--- config.mk ---
export PLATFORM = asap7
export DESIGN_NAME = file_rx
export DESIGN_NICKNAME = d
export VERILOG_FILES = /design/src/rtl/file_pkg.sv /design/src/rtl/file_rx_fifo.sv /design/src/rtl/file_rx.sv
export SDC_FILE = /design/constraint.sdc
export NUM_CORES = 1
export LEC_CHECK = 0
export BUFFER_PORTS_ARGS = -buffer_cell BUFx3_ASAP7_75t_R
export CAP_MARGIN = 20
export CORE_ASPECT_RATIO = 0.9
export CORE_MARGIN = 2
export CORE_UTILIZATION = 59
export CORNER = BC
export DETAILED_ROUTE_END_ITERATION = 16
export GPL_TIMING_DRIVEN = 0
export PLACE_DENSITY = 0.87
export SETUP_SLACK_MARGIN = 30.0
export SYNTH_ARGS = -nofsm -noshare
export SYNTH_HDL_FRONTEND = slang
export SYNTH_SLANG_ARGS = --single-unit
--- constraint.sdc ---
# times in ps, capacitances in fF
create_clock -name clk -period 270 [get_ports clk]
set_clock_uncertainty 20 [all_clocks]
set_input_delay 40.5 -clock clk [delete_from_list [all_inputs] [get_ports clk]]
set_output_delay 40.5 -clock clk [all_outputs]
set_load 2 [all_outputs]
--- src/rtl/file_pkg.sv ---
// Shared mode encoding and word decode for the file word stream receive path.
package file_pkg;

    localparam int unsigned MODE_W = 5;
    localparam int unsigned DEC_W  = 64;

    typedef logic [MODE_W-1:0] mode_t;

    localparam mode_t MODE_SUB = 5'd0;
    localparam mode_t MODE_INV = 5'd1;

    // Decode at a fixed wide width; callers truncate, which gives the mod 2^WIDTH wrap.
    function automatic logic [DEC_W-1:0] f_decode(
        input logic [DEC_W-1:0] data,
        input mode_t            mode,
        input logic [DEC_W-1:0] offset
    );
        logic [DEC_W-1:0] res;
        res = data;
        case (mode)
            MODE_SUB: res = data - offset;
            MODE_INV: res = ~data;
            default:  res = data;
        endcase
        return res;
    endfunction

endpackage

--- src/rtl/file_rx_fifo.sv ---
// First-word-fall-through FIFO with registered head word, occupancy and full/empty flags.
module file_rx_fifo #(
    parameter int unsigned WIDTH = 8,
    parameter int unsigned DEPTH = 4
) (
    input  logic                     clk,
    input  logic                     rst,
    input  logic                     i_push,
    input  logic [WIDTH-1:0]         i_wdata,
    input  logic                     i_pop,
    output logic                     o_not_empty,
    output logic                     o_not_full,
    output logic [WIDTH-1:0]         o_head,
    output logic [$clog2(DEPTH):0]   o_level
);

    localparam int unsigned PTR_W = $clog2(DEPTH);
    localparam int unsigned LVL_W = PTR_W + 1;
    localparam logic [LVL_W-1:0] FULL_LVL = LVL_W'(DEPTH);

    logic [WIDTH-1:0] r_mem [DEPTH];
    logic [PTR_W-1:0] r_wr_ptr;
    logic [PTR_W-1:0] r_rd_ptr;
    logic [LVL_W-1:0] r_level;
    logic             r_not_empty;
    logic             r_not_full;
    logic [WIDTH-1:0] r_head;

    logic             w_push;
    logic             w_pop;
    logic [PTR_W-1:0] w_wr_ptr_nxt;
    logic [PTR_W-1:0] w_rd_ptr_nxt;
    logic [LVL_W-1:0] w_level_nxt;
    logic [WIDTH-1:0] w_head_nxt;

    // Next-state: pointers, level, and the word that will sit at the head after this edge.
    always_comb begin
        w_push       = i_push && r_not_full;
        w_pop        = i_pop && r_not_empty;
        w_wr_ptr_nxt = r_wr_ptr;
        w_rd_ptr_nxt = r_rd_ptr;
        w_level_nxt  = r_level;
        w_head_nxt   = r_head;

        if (w_push) begin
            w_wr_ptr_nxt = r_wr_ptr + PTR_W'(1);
        end
        if (w_pop) begin
            w_rd_ptr_nxt = r_rd_ptr + PTR_W'(1);
        end

        case ({w_push, w_pop})
            2'b10:   w_level_nxt = r_level + LVL_W'(1);
            2'b01:   w_level_nxt = r_level - LVL_W'(1);
            default: w_level_nxt = r_level;
        endcase

        // Head bypasses storage when the word being written becomes the head; when empty it holds.
        if (w_level_nxt != '0) begin
            if (w_push && (r_wr_ptr == w_rd_ptr_nxt)) begin
                w_head_nxt = i_wdata;
            end else begin
                w_head_nxt = r_mem[w_rd_ptr_nxt];
            end
        end
    end

    always_ff @(posedge clk) begin
        if (w_push) begin
            r_mem[r_wr_ptr] <= i_wdata;
        end
    end

    always_ff @(posedge clk) begin
        if (rst) begin
            r_wr_ptr    <= '0;
            r_rd_ptr    <= '0;
            r_level     <= '0;
            r_not_empty <= 1'b0;
            r_not_full  <= 1'b1;
            r_head      <= '0;
        end else begin
            r_wr_ptr    <= w_wr_ptr_nxt;
            r_rd_ptr    <= w_rd_ptr_nxt;
            r_level     <= w_level_nxt;
            r_not_empty <= (w_level_nxt != '0);
            r_not_full  <= (w_level_nxt != FULL_LVL);
            r_head      <= w_head_nxt;
        end
    end

    assign o_not_empty = r_not_empty;
    assign o_not_full  = r_not_full;
    assign o_head      = r_head;
    assign o_level     = r_level;

endmodule

--- src/rtl/file_rx.sv ---
// Receive side of the file word stream: decodes mode-tagged words and buffers them for a
// valid/ready consumer, flagging words dropped while the buffer is full.
module file_rx
    import file_pkg::*;
#(
    parameter int unsigned WIDTH  = 8,
    parameter int unsigned DEPTH  = 4,
    parameter int unsigned OFFSET = 1
) (
    input  logic                   clk,
    input  logic                   rst,
    input  logic                   in_valid,
    input  logic [WIDTH-1:0]       in_data,
    input  logic [MODE_W-1:0]      in_mode,
    output logic                   in_ready,
    output logic                   out_valid,
    output logic [WIDTH-1:0]       out_data,
    input  logic                   out_ready,
    output logic [$clog2(DEPTH):0] level,
    output logic                   overflow
);

    logic [WIDTH-1:0] w_dec_data;
    logic             w_not_empty;
    logic             w_not_full;
    logic             r_overflow;

    assign w_dec_data = WIDTH'(f_decode(DEC_W'(in_data), in_mode, DEC_W'(OFFSET)));

    file_rx_fifo #(
        .WIDTH (WIDTH),
        .DEPTH (DEPTH)
    ) u_fifo (
        .clk         (clk),
        .rst         (rst),
        .i_push      (in_valid),
        .i_wdata     (w_dec_data),
        .i_pop       (out_ready),
        .o_not_empty (w_not_empty),
        .o_not_full  (w_not_full),
        .o_head      (out_data),
        .o_level     (level)
    );

    // Sticky drop indicator, cleared only by reset.
    always_ff @(posedge clk) begin
        if (rst) begin
            r_overflow <= 1'b0;
        end else if (in_valid && !w_not_full) begin
            r_overflow <= 1'b1;
        end
    end

    assign in_ready  = w_not_full;
    assign out_valid = w_not_empty;
    assign overflow  = r_overflow;

endmodule

# --- Yosys cells after proc, flatten, opt, wreduce, memory -nomap -nowiden ---
# Memory sizes are Yosys's and may differ from the RTL's. A register that Yosys moved wholly into a read port is not among the register bits.
# Cells that the tools add are included.
word_totals:
  in_bits: 17
  regBits: 10
  n_memories: 1
  latchBits: 0
  mem_bits_ro: 0
  ramBits: 32
  wordCells: 28
classes:
  eq_ne: 4
  reduce_logical: 6
  multipliers: 0
  n_mux: 5
  add_sub_neg: 5
  bitwise: 1
  magnitude_cmp: 0
  n_div: 0
  shift: 0
mem_list:
  columns: ["memory", "words", "width", "read_ports", "rd_ports_with_merged_regs", "wr", "line", "source"]
  rows:
  - ["u_fifo.r_mem", 4, 8, 1, 1, 1, "file_rx_fifo.sv:21", "logic [WIDTH-1:0] r_mem [DEPTH];"]
op_table:
  columns: ["cell", "count"]
  rows:
  - ["$pmux 8 s2", 1]
  - ["$not 8->8", 1]
  - ["$sub 8x1->8 const B", 1]
  - ["$pmux 3 s2", 1]
  - ["$eq 5x1->1 const B", 1]
  - ["$logic_not 5->1", 1]
  - ["$add 2x1->2 const B", 2]
  - ["$add 3x1->3 const B", 1]
  - ["$logic_and 1x1->1", 3]
  - ["$ne 3x3->1 const B", 1]
  - ["$reduce_bool 3->1", 1]
  - ["$sub 3x1->3 const B", 1]
  - ["$eq 2x1->1 const B", 1]
  - ["$eq 2x2->1 const B", 1]
  - ["$mux 1", 2]
  - ["$mux 2", 1]
  - ["$logic_not 1->1", 1]

# --- Depth between registers and ports, before layout ---
# Gate-level depths: netlist (run 1).
depth:
  depth_word: 4
  ltp_mapped: 8
  depth_no_buf: 6

# --- Cells and area by module ---
# Synthesis (run 1) repeated with hierarchy kept, for this count alone.
unflattened:
  cells_unflattened: 303
  hier_area_um2: 38.695
by_module_without_submodules:
  columns: ["mod", "area_each_um2", "n_inst", "cells_each"]
  rows:
  - ["file_rx_fifo", 35.342, 1, 275]
  - ["file_rx", 3.353, 1, 28]

# --- Worst setup path before layout (run 1) ---
# Ideal clock, no wire load.
synth_timing:
  path_kind: "register to register"
  start: "register u_fifo.r_not_full (netlist: u_fifo.o_not_full)"
  end: "register u_fifo.r_head[1] (netlist: u_fifo.o_head[1]) (read register of u_fifo.r_mem)"
  required_ps: 234.6
  setup_time_ps: 15.4
  path_slack_ps: 34.1
  arrival_time_ps: 200.5
  stages_incl_launch_ff: 7
  cell_sequence: "DFFHQNx1 -> INVx3 -> OA211x2 -> OR5x1 -> NAND2x1 -> OR3x1 -> AND4x2"
synth_via:
  elab_chain_cells: 4
synth_rtl:
  columns: ["item", "line", "source"]
  rows:
  - ["start: declaration", "file_rx_fifo.sv:26", "logic r_not_full;"]
  - ["start signal: assignment", "file_rx_fifo.sv:87", "r_not_full <= (w_level_nxt != FULL_LVL);"]
  - ["$logic_and 1x1->1 *", "file_rx_fifo.sv:38", "w_push = i_push && r_not_full;"]
  - ["$eq 2x1->1 or $eq 2x2->1 (tied branches)", "file_rx_fifo.sv:52", "case ({w_push, w_pop})"]
  - ["$pmux 3 s2 *", "file_rx_fifo.sv:52", null]
  - ["$reduce_bool 3->1 *", "file_rx_fifo.sv:59", "if (w_level_nxt != '0) begin"]
  - ["end: declaration", "file_rx_fifo.sv:27", "logic [WIDTH-1:0] r_head;"]
# Every way passes the cells marked *; elsewhere a longest branch is shown, timed or not.
# A chain may end at the register's enable or synchronous reset.

# --- Worst setup path after layout (run 1) ---
layout_timing:
  start: "register u_fifo.r_not_empty (netlist: u_fifo.o_not_empty)"
  end: "register u_fifo.r_head[3] (netlist: u_fifo.o_head[3]) (read register of u_fifo.r_mem)"
layout_via:
  elab_chain_cells: 4
layout_rtl:
  columns: ["item", "line", "source"]
  rows:
  - ["start: declaration", "file_rx_fifo.sv:25", "logic r_not_empty;"]
  - ["start signal: assignment", "file_rx_fifo.sv:86", "r_not_empty <= (w_level_nxt != '0);"]
  - ["$logic_and 1x1->1 *", "file_rx_fifo.sv:39", "w_pop = i_pop && r_not_empty;"]
  - ["$eq 2x1->1 or $eq 2x2->1 (tied branches)", "file_rx_fifo.sv:52", null]
  - ["$pmux 3 s2", "file_rx_fifo.sv:52", null]
  - ["$reduce_bool 3->1", "file_rx_fifo.sv:59", null]
# Marked as above.

==> key figures, run 1 <==
Status
  – Status: complete, no violations

Setup path
  – Critical path startpoint category: flip-flop
  – CP endpoint kind: flip-flop
  – CP top delay family: buffers and inverters
  – Critical Path Fanout Max: 10
  – Cell mode on critical path: BUFx3
  – R2R Path End: u_fifo.o_head[3]
  – Crit path arrival time: 249 ps
  – Max stage delay on crit path: 50 ps
  – Worst path depth: 8
  – Critical-path top delay cell: DFFHQNx1
  – Setup CP Type: reg2reg
  – Reg2Reg Depth: 8
  – Critical Path Start: u_fifo.o_not_empty
  – CP cell instances: INVx3, AND3x1, BUFx3, NOR2x2, BUFx3, AO21x1, OA211x2, AOI211x1
  – R2r setup slk: 33 ps
  – Worst EP required: 282 ps
  – Crit Reg-Reg Startpoint: u_fifo.o_not_empty
  – Buf/Inv on CP: 3

Global route
  – First-pass GRT wire length: 1.19 mm
  – Congestion Overflow GR: 0
  – Tot GR Track Use: 6.31%
  – Largest net degree at the start of global routing: 16
  – Vias in the first global route: 2442

STA
  – Hold Fails Final Rpt: 0
  – F_max: 4220 MHz
  – RSZ-0062 raised after global routing: true
  – Ratio of final minimum period to clock period: 87.8%
  – Final setup viols: 0
  – Slew headroom: 84.3%
  – Slew Limit Fails: 0
  – Post-route minimum period: 237 ps
  – Setup TNS: 0 ps
  – Pin slew with the least headroom to its limit: 50.1 ps

Cells and area
  – Area Overhead vs Synth: 15.5%
  – Storage cell area: 14.6 sq um
  – Layout Nets: 344
  – Layout fillers: 316
  – Non-filler cells, final: 382
  – Antenna Cells: 0
  – Ratio of cells with drive above 1 in the final layout: 47.9%
  – Most common cell after layout, fill and taps aside: OA21x2
  – Multi-input logic area: 21.6 sq um
  – Commonest cells after routing, fill and taps aside: OA21x2, DFFHQNx1, BUFx3

Floorplan
  – Rows: 27
  – Die ar.: 145 sq um
  – I/O Pins: 31
  – Vert. Die Dim: 11.6 um
  – Initial Utilization: 62.3%
  – Core ar.: 61.4 sq um
  – Width of the die: 12.5 um

Placed design
  – I/O Buffers: 30
  – Placed cells: 368
  – Routability Congestion: 0.560
  – Post-DP HPWL: 565 um

Synth
  – Gate Count Post-Synth: 284
  – Synth top area cells: DFFHQNx1, OA21x2, NAND2x1
  – Top-area cell type share of the netlist area: 38.1%
  – Adder-cell share of the synthesized area: 0%
  – Mapped Nets: 301
  – Synth warnings: 1
  – Mapped cell area: 38.3 sq um
  – Simple-gate share of the synthesized area: 18.9%
  – Post-synthesis sequential area ratio: 38.1%
  – Syn avg cell area: 0.135 sq um
  – Cell taking the most area after synthesis: DFFHQNx1
  – Post-synthesis xor/xnor area fraction: 7.54%
  – Combinational family with the most area after synthesis: compound AO/OA/AOI/OAI gates
  – Flops & latches, synth: 50
  – Post-synthesis compound-gate area fraction: 29.9%
  – Synth unique cells: 28

Hold path
  – Min-delay worst type: in2reg
  – WHS Endpoint: u_fifo.o_head[2]
  – Hold depth: 4
  – Hold_sp: rst

Pwr
  – Worst VDD drop: 5.20 mV
  – Lkg Pwr: 28.0 nW
  – Pwr dens: 25300 nW/um^2

CTS
  – Clk Latency, worst-skew pair: 43 ps
  – Clk slew on worst S/H paths: 34 ps
  – Clock Sinks: 50
  – CTS tree: done
  – Clock Tree Buf Depth: 2
  – CTS root buf: BUFx2
  – Num CTS Buffers: 5
  – Max H-tree Level: 2

Run
  – Max Cap Viol: 0

Drt
  – Initial DRC count: 66
  – Post-Route WL: 743 um
  – Via count: 2667
  – Antenna Nets Post-Route: 0
  – 1st-pass router iterations: 3
  – Wirelength per Cell: 1.95 um
  – Vias/cell: 6.98
  – DRC viols: 0
==> layout make-up <==
cell class | count | share of cell area (%)
repair buffers | 36 | 7.03
clock buffers | 8 | 2.61
well taps | 54 | 3.56
inverters | 22 | 2.34
plain buffers | 14 | 2.54
flip-flops and latches | 50 | 33.0
multi-input cells | 198 | 48.9
==> timing repair <==
item | CTS | global route
gates resized for setup | 2 | 1
hold buffers | 2 | 1
endpoints found under the setup margin | 1 | 6
setup buffers | 0 | 3
pin swaps | 0 | 3
cloned | 0 | 0
hold endpoints to repair | 4 | 1
==> flip-flops by register name, summed over array words and instances (netlist names) <==
register            count
u_fifo.o_head           8
u_fifo.r_rd_ptr         2
u_fifo.r_mem           32
u_fifo.o_not_empty      1
overflow                1
u_fifo.o_not_full       1
u_fifo.r_wr_ptr         2
u_fifo.o_level          3
==> tightest hold or removal path, stage by stage <==
cell and delay (ps):
BUFx2 10, BUFx3 12, BUFx2 15, AOI211x1 7
==> cell usage after synthesis <==
cell,count
OA21x2,52
DFFHQNx1,50
NAND2x1,35
INVx1,19
AO21x1,15
AOI211x1,15
XNOR2x2,15
OR3x1,14
AND2x2,13
BUFx2,12
AND3x1,6
AO32x1,5
AO22x1,4
OA211x2,4
OR2x2,4
NOR2x1,3
OR4x1,3
XOR2x2,3
INVx3,2
OAI21x1,2
AND4x2,1
AO211x2,1
AOI22x1,1
BUFx3,1
BUFx6f,1
INVx2,1
NOR2x2,1
OR5x1,1
==> cells by family (layout without fill, tap and decap cells) <==
kind of cell	Yosys count	in the layout
compound gates	99	99
xor+xnor	18	18
buf+inv	36	80
flops	50	50
simple gates	81	81
==> worst max-delay path by stage <==
stage	to	slack, ps
floorplan	u_fifo.o_head[1]	34
global placement	u_fifo.o_head[1]	20
detailed placement	u_fifo.o_head[1]	18
CTS	u_fifo.o_head[1]	31
global route	u_fifo.o_head[1]	28
finish	u_fifo.o_head[3]	33
==> layer usage <==
metal	vias up	track usage (%)	part of all wire (%)	routed length (um)
M7	-	0	0	0
M6	0	0	0	0
M5	0	1.52	2.6	19
M4	27	2.42	12	86
M3	158	12.2	47	352
M2	1416	14.6	38	285
M1	1066	-	-	-
==> where the power goes <==
part           switching, mW  total, mW  internal (mW)  leakage [nW]
registers             0.0655      0.501          0.435          7.39
logic                  0.173      0.417          0.244          19.6
clock network         0.0936      0.202          0.109         0.989
==> metrics by stage <==
stage | total power [mW] | setup WS (ps) | utilization, % | cell area, sq um | hold slack (ps)
after global placement | 0.914 | 19.9 | 69.2 | 42.5 | 24.4
after detailed placement | 0.919 | 18.4 | 69.2 | 42.5 | 24.8
after CTS | 1.11 | 31.0 | 71.4 | 43.9 | 0.489
after global routing | 1.15 | 28.0 | 72.0 | 44.2 | 5.03
final | 1.12 | 32.8 | 72.0 | 44.2 | 7.45
after floorplan | 0.847 | 34.1 | - | 38.3 | 15.8
(Power assumes the default switching activity.)
==> inputs of run 2 (changes only) <==
--- a/config.mk
+++ b/config.mk
@@ -9,11 +9,11 @@
 export CAP_MARGIN = 20
 export CORE_ASPECT_RATIO = 0.9
 export CORE_MARGIN = 2
-export CORE_UTILIZATION = 59
+export CORE_UTILIZATION = 50
 export CORNER = BC
 export DETAILED_ROUTE_END_ITERATION = 16
-export GPL_TIMING_DRIVEN = 0
-export PLACE_DENSITY = 0.87
+export GPL_TIMING_DRIVEN = 1
+export PLACE_DENSITY = 0.77
 export SETUP_SLACK_MARGIN = 30.0
 export SYNTH_ARGS = -nofsm -noshare
 export SYNTH_HDL_FRONTEND = slang
==> key figures, run 2 (same netlist as run 1, synthesis figures left out) <==
Status
  – Status: complete, no violations (unchanged)

Drt
  – Initial DRC count: 38 (was 66)
  – Post-Route WL: 714 um (was 743 um)
  – Wirelength per Cell: 1.91 um (was 1.95 um)
  – DRC viols: 0 (unchanged)
  – Via count: 2551 (was 2667)
  – Antenna Nets Post-Route: 0 (unchanged)
  – 1st-pass router iterations: 3 (unchanged)
  – Vias/cell: 6.82 (was 6.98)

Setup path
  – Critical path startpoint category: flip-flop (unchanged)
  – Buf/Inv on CP: 1 (was 3)
  – Crit Reg-Reg Startpoint: u_fifo.o_not_full (was u_fifo.o_not_empty)
  – R2R Path End: u_fifo.o_head[0] (was u_fifo.o_head[3])
  – Max stage delay on crit path: 51 ps (was 50 ps)
  – Critical Path Fanout Max: 7 (was 10)
  – Critical-path top delay cell: DFFHQNx1 (unchanged)
  – CP cell instances: INVx3, OA211x2, OR5x2, AND3x1, OA21x2, AO32x1 (was INVx3, AND3x1, BUFx3, NOR2x2, BUFx3, AO21x1, OA211x2, AOI211x1)
  – CP top delay family: simple AND/OR/NAND/NOR gates (was buffers and inverters)
  – Crit path arrival time: 257 ps (was 249 ps)
  – Worst path depth: 6 (was 8)
  – R2r setup slk: 34 ps (was 33 ps)
  – CP endpoint kind: flip-flop (unchanged)
  – Worst EP required: 291 ps (was 282 ps)
  – Critical Path Start: u_fifo.o_not_full (was u_fifo.o_not_empty)
  – Setup CP Type: reg2reg (unchanged)
  – Reg2Reg Depth: 6 (was 8)

Cells and area
  – Area Overhead vs Synth: 12.5% (was 15.5%)
  – Layout fillers: 369 (was 316)
  – Antenna Cells: 0 (unchanged)
  – Biggest register: u_fifo.r_mem (unchanged)
  – Ratio of cells with drive above 1 in the final layout: 45.9% (was 47.9%)
  – Number of flip-flops in the largest register: 32 (unchanged)
  – Layout Nets: 330 (was 344)
  – Most common cell after layout, fill and taps aside: OA21x2 (unchanged)
  – Commonest cells after routing, fill and taps aside: OA21x2, DFFHQNx1, NAND2x1 (was OA21x2, DFFHQNx1, BUFx3)

Floorplan
  – Rows: 30 (was 27)
  – Vert. Die Dim: 12.3 um (was 11.6 um)
  – Width of the die: 13.2 um (was 12.5 um)
  – Initial Utilization: 51.8% (was 62.3%)
  – I/O Pins: 31 (unchanged)
  – Die ar.: 163 sq um (was 145 sq um)
  – Core ar.: 73.9 sq um (was 61.4 sq um)

CTS
  – Clock Tree Buf Depth: 2 (unchanged)
  – Clk Latency, worst-skew pair: 42 ps (was 43 ps)
  – Clock Sinks: 50 (unchanged)
  – CTS root buf: BUFx2 (unchanged)
  – Clk slew on worst S/H paths: 32 ps (was 34 ps)
  – Max H-tree Level: 2 (unchanged)
  – CTS tree: done (unchanged)
  – Num CTS Buffers: 5 (unchanged)

STA
  – F_max: 4250 MHz (was 4220 MHz)
  – Post-route minimum period: 236 ps (was 237 ps)
  – Pin slew with the least headroom to its limit: 116 ps (was 50.1 ps)
  – Slew headroom: 63.8% (was 84.3%)
  – Final setup viols: 0 (unchanged)
  – Hold Fails Final Rpt: 0 (unchanged)
  – Ratio of final minimum period to clock period: 87.2% (was 87.8%)
  – Slew Limit Fails: 0 (unchanged)
  – Hold Slack: 2.13 ps (was 7.45 ps)
  – Setup TNS: 0 ps (unchanged)
  – RSZ-0062 raised after global routing: true (unchanged)
  – Final worst slack: 34.5 ps (was 32.8 ps)

Global route
  – Gr busiest metal: M2 (unchanged)
  – First-pass GRT wire length: 1.14 mm (was 1.19 mm)
  – Tot GR Track Use: 5.35% (was 6.31%)
  – M4 usage: 1.66% (was 2.42%)
  – M3 Resource Use GR: 10.2% (was 12.2%)
  – M2 GRT Util: 12.7% (was 14.6%)
  – Largest net degree at the start of global routing: 18 (was 16)
  – Congestion Overflow GR: 0 (unchanged)
  – Vias in the first global route: 2353 (was 2442)

Pwr
  – Lkg Pwr: 26.7 nW (was 28.0 nW)
  – Clock power frac: 14.4% (was 18.1%)
  – Switching Power: 0.323 mW (was 0.332 mW)
  – Sw Ratio: 30.5% (was 29.6%)
  – Logic pwr share: 38.2% (was 37.2%)
  – Pwr dens: 24600 nW/um^2 (was 25300 nW/um^2)
  – Int Power: 0.736 mW (was 0.788 mW)
  – Worst VDD drop: 5.54 mV (was 5.20 mV)
  – Sequential power share: 47.4% (was 44.7%)

Placed design
  – Post-DP HPWL: 528 um (was 565 um)
  – Routability Congestion: 0.530 (was 0.560)
  – Place WS: 22.2 ps (was 18.4 ps)
  – I/O Buffers: 30 (unchanged)

Hold path
  – Hold_sp: in_valid (was rst)
  – Min-delay worst type: in2reg (unchanged)
  – Hold depth: 3 (was 4)
  – WHS Endpoint: overflow (was u_fifo.o_head[2])

Run
  – Max Cap Viol: 0 (unchanged)
-- run 2: cell types whose count changed in the layout (fill, tap and decap cells not counted), sizes merged --
cell,change
BUF,-14
-- run 2: how the worst max path moves through the flow --
stage / endpoint / slack [ps]
2_1_floorplan: u_fifo.o_head[1] / 34
3_3_place_gp: u_fifo.o_head[1] / 25
3_5_place_dp: u_fifo.o_head[1] / 22
4_1_cts: u_fifo.o_head[2] / 32
5_1_grt: u_fifo.o_head[5] / 30
6_report: u_fifo.o_head[0] / 34
-- run 2: what timing repair did --
item,in CTS,in global routing
endpoints found under the hold margin,4,0
pin swaps,0,2
setup endpoints to repair,1,8
setup buffers,0,2
resized for setup,2,2
hold buffers,2,0
-- run 2: worst register-to-register path, delay by kind of cell (launching register included) --
kind	cells	stage delay (ps)
buffers and inverters	1	9
DFF	1	51
and+or+nand+nor	2	79
AOI/OAI and AO/OA	3	76
-- run 2: per-layer routing --
layer  routed length [um]  vias up
M1                      -     1038
M2                    314     1385
M3                    325      106
M4                     55       22
M5                     19        0
M6                      0        0
M7                      0        -
-- run 2: area by class of cell --
class,instances,area [sq um],share of cell area (%)
clock buffers,8,0.787,1.83
inverters,22,1.04,2.40
multi-input cells,198,21.8,50.5
well taps,60,1.75,4.06
repair buffers,36,3.18,7.38
flip-flops and latches,50,14.6,33.8
-- run 2: metrics by stage --
step	total power [mW]	cells	instance area [sq um]	utilization, %
5_1_grt	1.09	374	43.1	58.3
2_1_floorplan	0.847	284	38.3	-
3_3_place_gp	0.906	362	41.8	56.5
6_report	1.06	374	43.1	58.3
3_5_place_dp	0.910	362	41.8	56.5
4_1_cts	1.06	372	42.8	57.9
-- run 2: power by group through the flow --
stage / Clock, mW / Sequential (mW) / Combinational, mW
finish: 0.152 / 0.502 / 0.405
global route: 0.161 / 0.507 / 0.424
CTS: 0.153 / 0.502 / 0.400
detailed placement: 0 / 0.513 / 0.397
global placement: 0 / 0.514 / 0.392
floorplan: 0 / 0.505 / 0.341
==> inputs of run 3 (changes only) <==
--- a/config.mk
+++ b/config.mk
@@ -6,14 +6,15 @@
 export NUM_CORES = 1
 export LEC_CHECK = 0
 export BUFFER_PORTS_ARGS = -buffer_cell BUFx3_ASAP7_75t_R
-export CAP_MARGIN = 20
+export CAP_MARGIN = 10
 export CORE_ASPECT_RATIO = 0.9
 export CORE_MARGIN = 2
-export CORE_UTILIZATION = 50
+export CORE_UTILIZATION = 30
 export CORNER = BC
 export DETAILED_ROUTE_END_ITERATION = 16
 export GPL_TIMING_DRIVEN = 1
-export PLACE_DENSITY = 0.77
+export PLACE_DENSITY = 0.54
+export RECOVER_POWER = 100
 export SETUP_SLACK_MARGIN = 30.0
 export SYNTH_ARGS = -nofsm -noshare
 export SYNTH_HDL_FRONTEND = slang
==> key figures, run 3 (same netlist as run 1, synthesis figures left out) <==
Placed design
  – Placed cells: 382 (was 362)
  – Place WS: 27.6 ps (was 22.2 ps)
  – Post-DP HPWL: 563 um (was 528 um)
  – Routability Congestion: 0.545 (was 0.530)
  – I/O Buffers: 30 (unchanged)

Global route
  – Congestion Overflow GR: 0 (unchanged)
  – First-pass GRT wire length: 1.21 mm (was 1.14 mm)
  – Largest net degree at the start of global routing: 18 (unchanged)
  – Tot GR Track Use: 4.14% (was 5.35%)
  – Vias in the first global route: 2225 (was 2353)

Hold path
  – Min-delay worst type: in2reg (unchanged)

Floorplan
  – Initial Utilization: 30.7% (was 51.8%)
  – Vert. Die Dim: 14.7 um (was 12.3 um)
  – I/O Pins: 31 (unchanged)
  – Die ar.: 234 sq um (was 163 sq um)
  – Width of the die: 15.9 um (was 13.2 um)
  – Rows: 39 (was 30)
  – Core ar.: 125 sq um (was 73.9 sq um)

Pwr
  – Clock power frac: 16.2% (was 14.4%)
  – Pwr dens: 24600 nW/um^2 (about the same)
  – Worst VDD drop: 4.18 mV (was 5.54 mV)
  – Int Power: 0.751 mW (was 0.736 mW)
  – Sw Ratio: 30.1% (was 30.5%)
  – Sequential power share: 46.5% (was 47.4%)
  – Switching Power: 0.323 mW (about the same)
  – Logic pwr share: 37.3% (was 38.2%)
  – Lkg Pwr: 26.5 nW (was 26.7 nW)

Drt
  – Wirelength per Cell: 1.99 um (was 1.91 um)
  – Post-Route WL: 790 um (was 714 um)
  – Antenna Nets Post-Route: 0 (unchanged)
  – Via count: 2562 (was 2551)
  – Vias/cell: 6.47 (was 6.82)
  – 1st-pass router iterations: 3 (unchanged)
  – DRC viols: 0 (unchanged)
  – Initial DRC count: 23 (was 38)

STA
  – Final setup viols: 0 (unchanged)
  – Final worst slack: 31.6 ps (was 34.5 ps)
  – Slew Limit Fails: 0 (unchanged)
  – Post-route minimum period: 238 ps (was 236 ps)
  – Pin slew with the least headroom to its limit: 121 ps (was 116 ps)
  – Ratio of final minimum period to clock period: 88.3% (was 87.2%)
  – Slew headroom: 62.1% (was 63.8%)
  – RSZ-0062 raised after global routing: false (was true)
  – F_max: 4190 MHz (was 4250 MHz)
  – Hold Fails Final Rpt: 0 (unchanged)
  – Setup TNS: 0 ps (unchanged)

CTS
  – Clk slew on worst S/H paths: 21 ps (was 32 ps)
  – Clock Tree Buf Depth: 2 (unchanged)
  – Max H-tree Level: 2 (unchanged)
  – Num CTS Buffers: 5 (unchanged)
  – Clk Latency, worst-skew pair: 44 ps (was 42 ps)
  – CTS tree: done (unchanged)
  – CTS root buf: BUFx4 (was BUFx2)
  – Clock Sinks: 50 (unchanged)

Setup path
  – Critical path startpoint category: flip-flop (unchanged)
  – Worst EP required: 292 ps (was 291 ps)
  – Critical Path Fanout Max: 7 (unchanged)
  – Crit path arrival time: 260 ps (was 257 ps)
  – CP endpoint kind: flip-flop (unchanged)
  – Setup CP Type: reg2reg (unchanged)

Cells and area
  – Commonest cells after routing, fill and taps aside: OA21x2, DFFHQNx1, NAND2x1 (unchanged)
  – Biggest register: u_fifo.r_mem (unchanged)
  – Non-filler cells, final: 396 (was 374)
  – Antenna Cells: 0 (unchanged)
  – Number of flip-flops in the largest register: 32 (unchanged)
  – Most common cell after layout, fill and taps aside: OA21x2 (unchanged)
  – Ratio of cells with drive above 1 in the final layout: 45.3% (was 45.9%)
  – Area Overhead vs Synth: 14.1% (was 12.5%)
  – Layout Nets: 334 (was 330)

Run
  – Max Cap Viol: 0 (unchanged)

Status
  – Status: complete, no violations (unchanged)
## run 3: final timing paths
path / start / to / slack, ps / depth (start not counted)
worst max-delay path: u_fifo.o_not_empty / u_fifo.o_head[2] / 32 / 7
worst min-delay path: rst / u_fifo.o_head[2] / 8 / 4
worst max register to register: u_fifo.o_not_empty / u_fifo.o_head[2] / 32 / 7
worst min register to register: u_fifo.r_mem[0][2] / u_fifo.r_mem[0][2] / 25 / 2
## run 3: through the flow
step / cell area, sq um / hold WS [ps] / util [%] / total power, mW
final: 43.7 / 8.42 / 35.1 / 1.07
after global routing: 43.7 / 7.32 / 35.1 / 1.11
after CTS: 43.6 / 7.56 / 35.0 / 1.08
after detailed placement: 42.4 / 24.6 / 34.1 / 0.916
after global placement: 42.4 / 24.8 / 34.1 / 0.914
after floorplan: 38.3 / 15.8 / - / 0.847
## run 3: critical path: stages (launching register included)
cell and delay [ps]:
DFFHQNx1 48, INVx3 8, OA211x2 35, OR5x1 48, NAND2x1 20, BUFx2 23
AO22x1 22, AOI211x1 9
## run 3: cell type report
cell class	instances	area (sq um)
clock buffer	8	0.933
fill	615	80.9
inverter	22	1.02
multi-input combinational	198	21.6
sequential	50	14.6
tap	78	2.27
timing repair buffer	40	3.30
## run 3: power by group through the flow
stage	clock network, mW	logic, mW	registers (mW)
floorplan	0	0.341	0.505
global placement	0	0.401	0.513
detailed placement	0	0.403	0.512
CTS	0.177	0.406	0.501
global route	0.185	0.422	0.506
finish	0.174	0.400	0.500
## run 3: timing repair
item / CTS / global route
setup buffers: 0 / 3
resized for setup: 0 / 1
hold buffers: 3 / 0
endpoints found under the hold margin: 5 / 0
setup endpoints to repair: 0 / 8
## run 3: routing by layer
metal	share of wire (%)	GRT usage, %	wire [um]
M7	0	0	0
M2	45	10.2	355
M4	7.5	1.43	59
M3	45	7.41	353
M5	2.8	1.22	22
M6	0	0	0
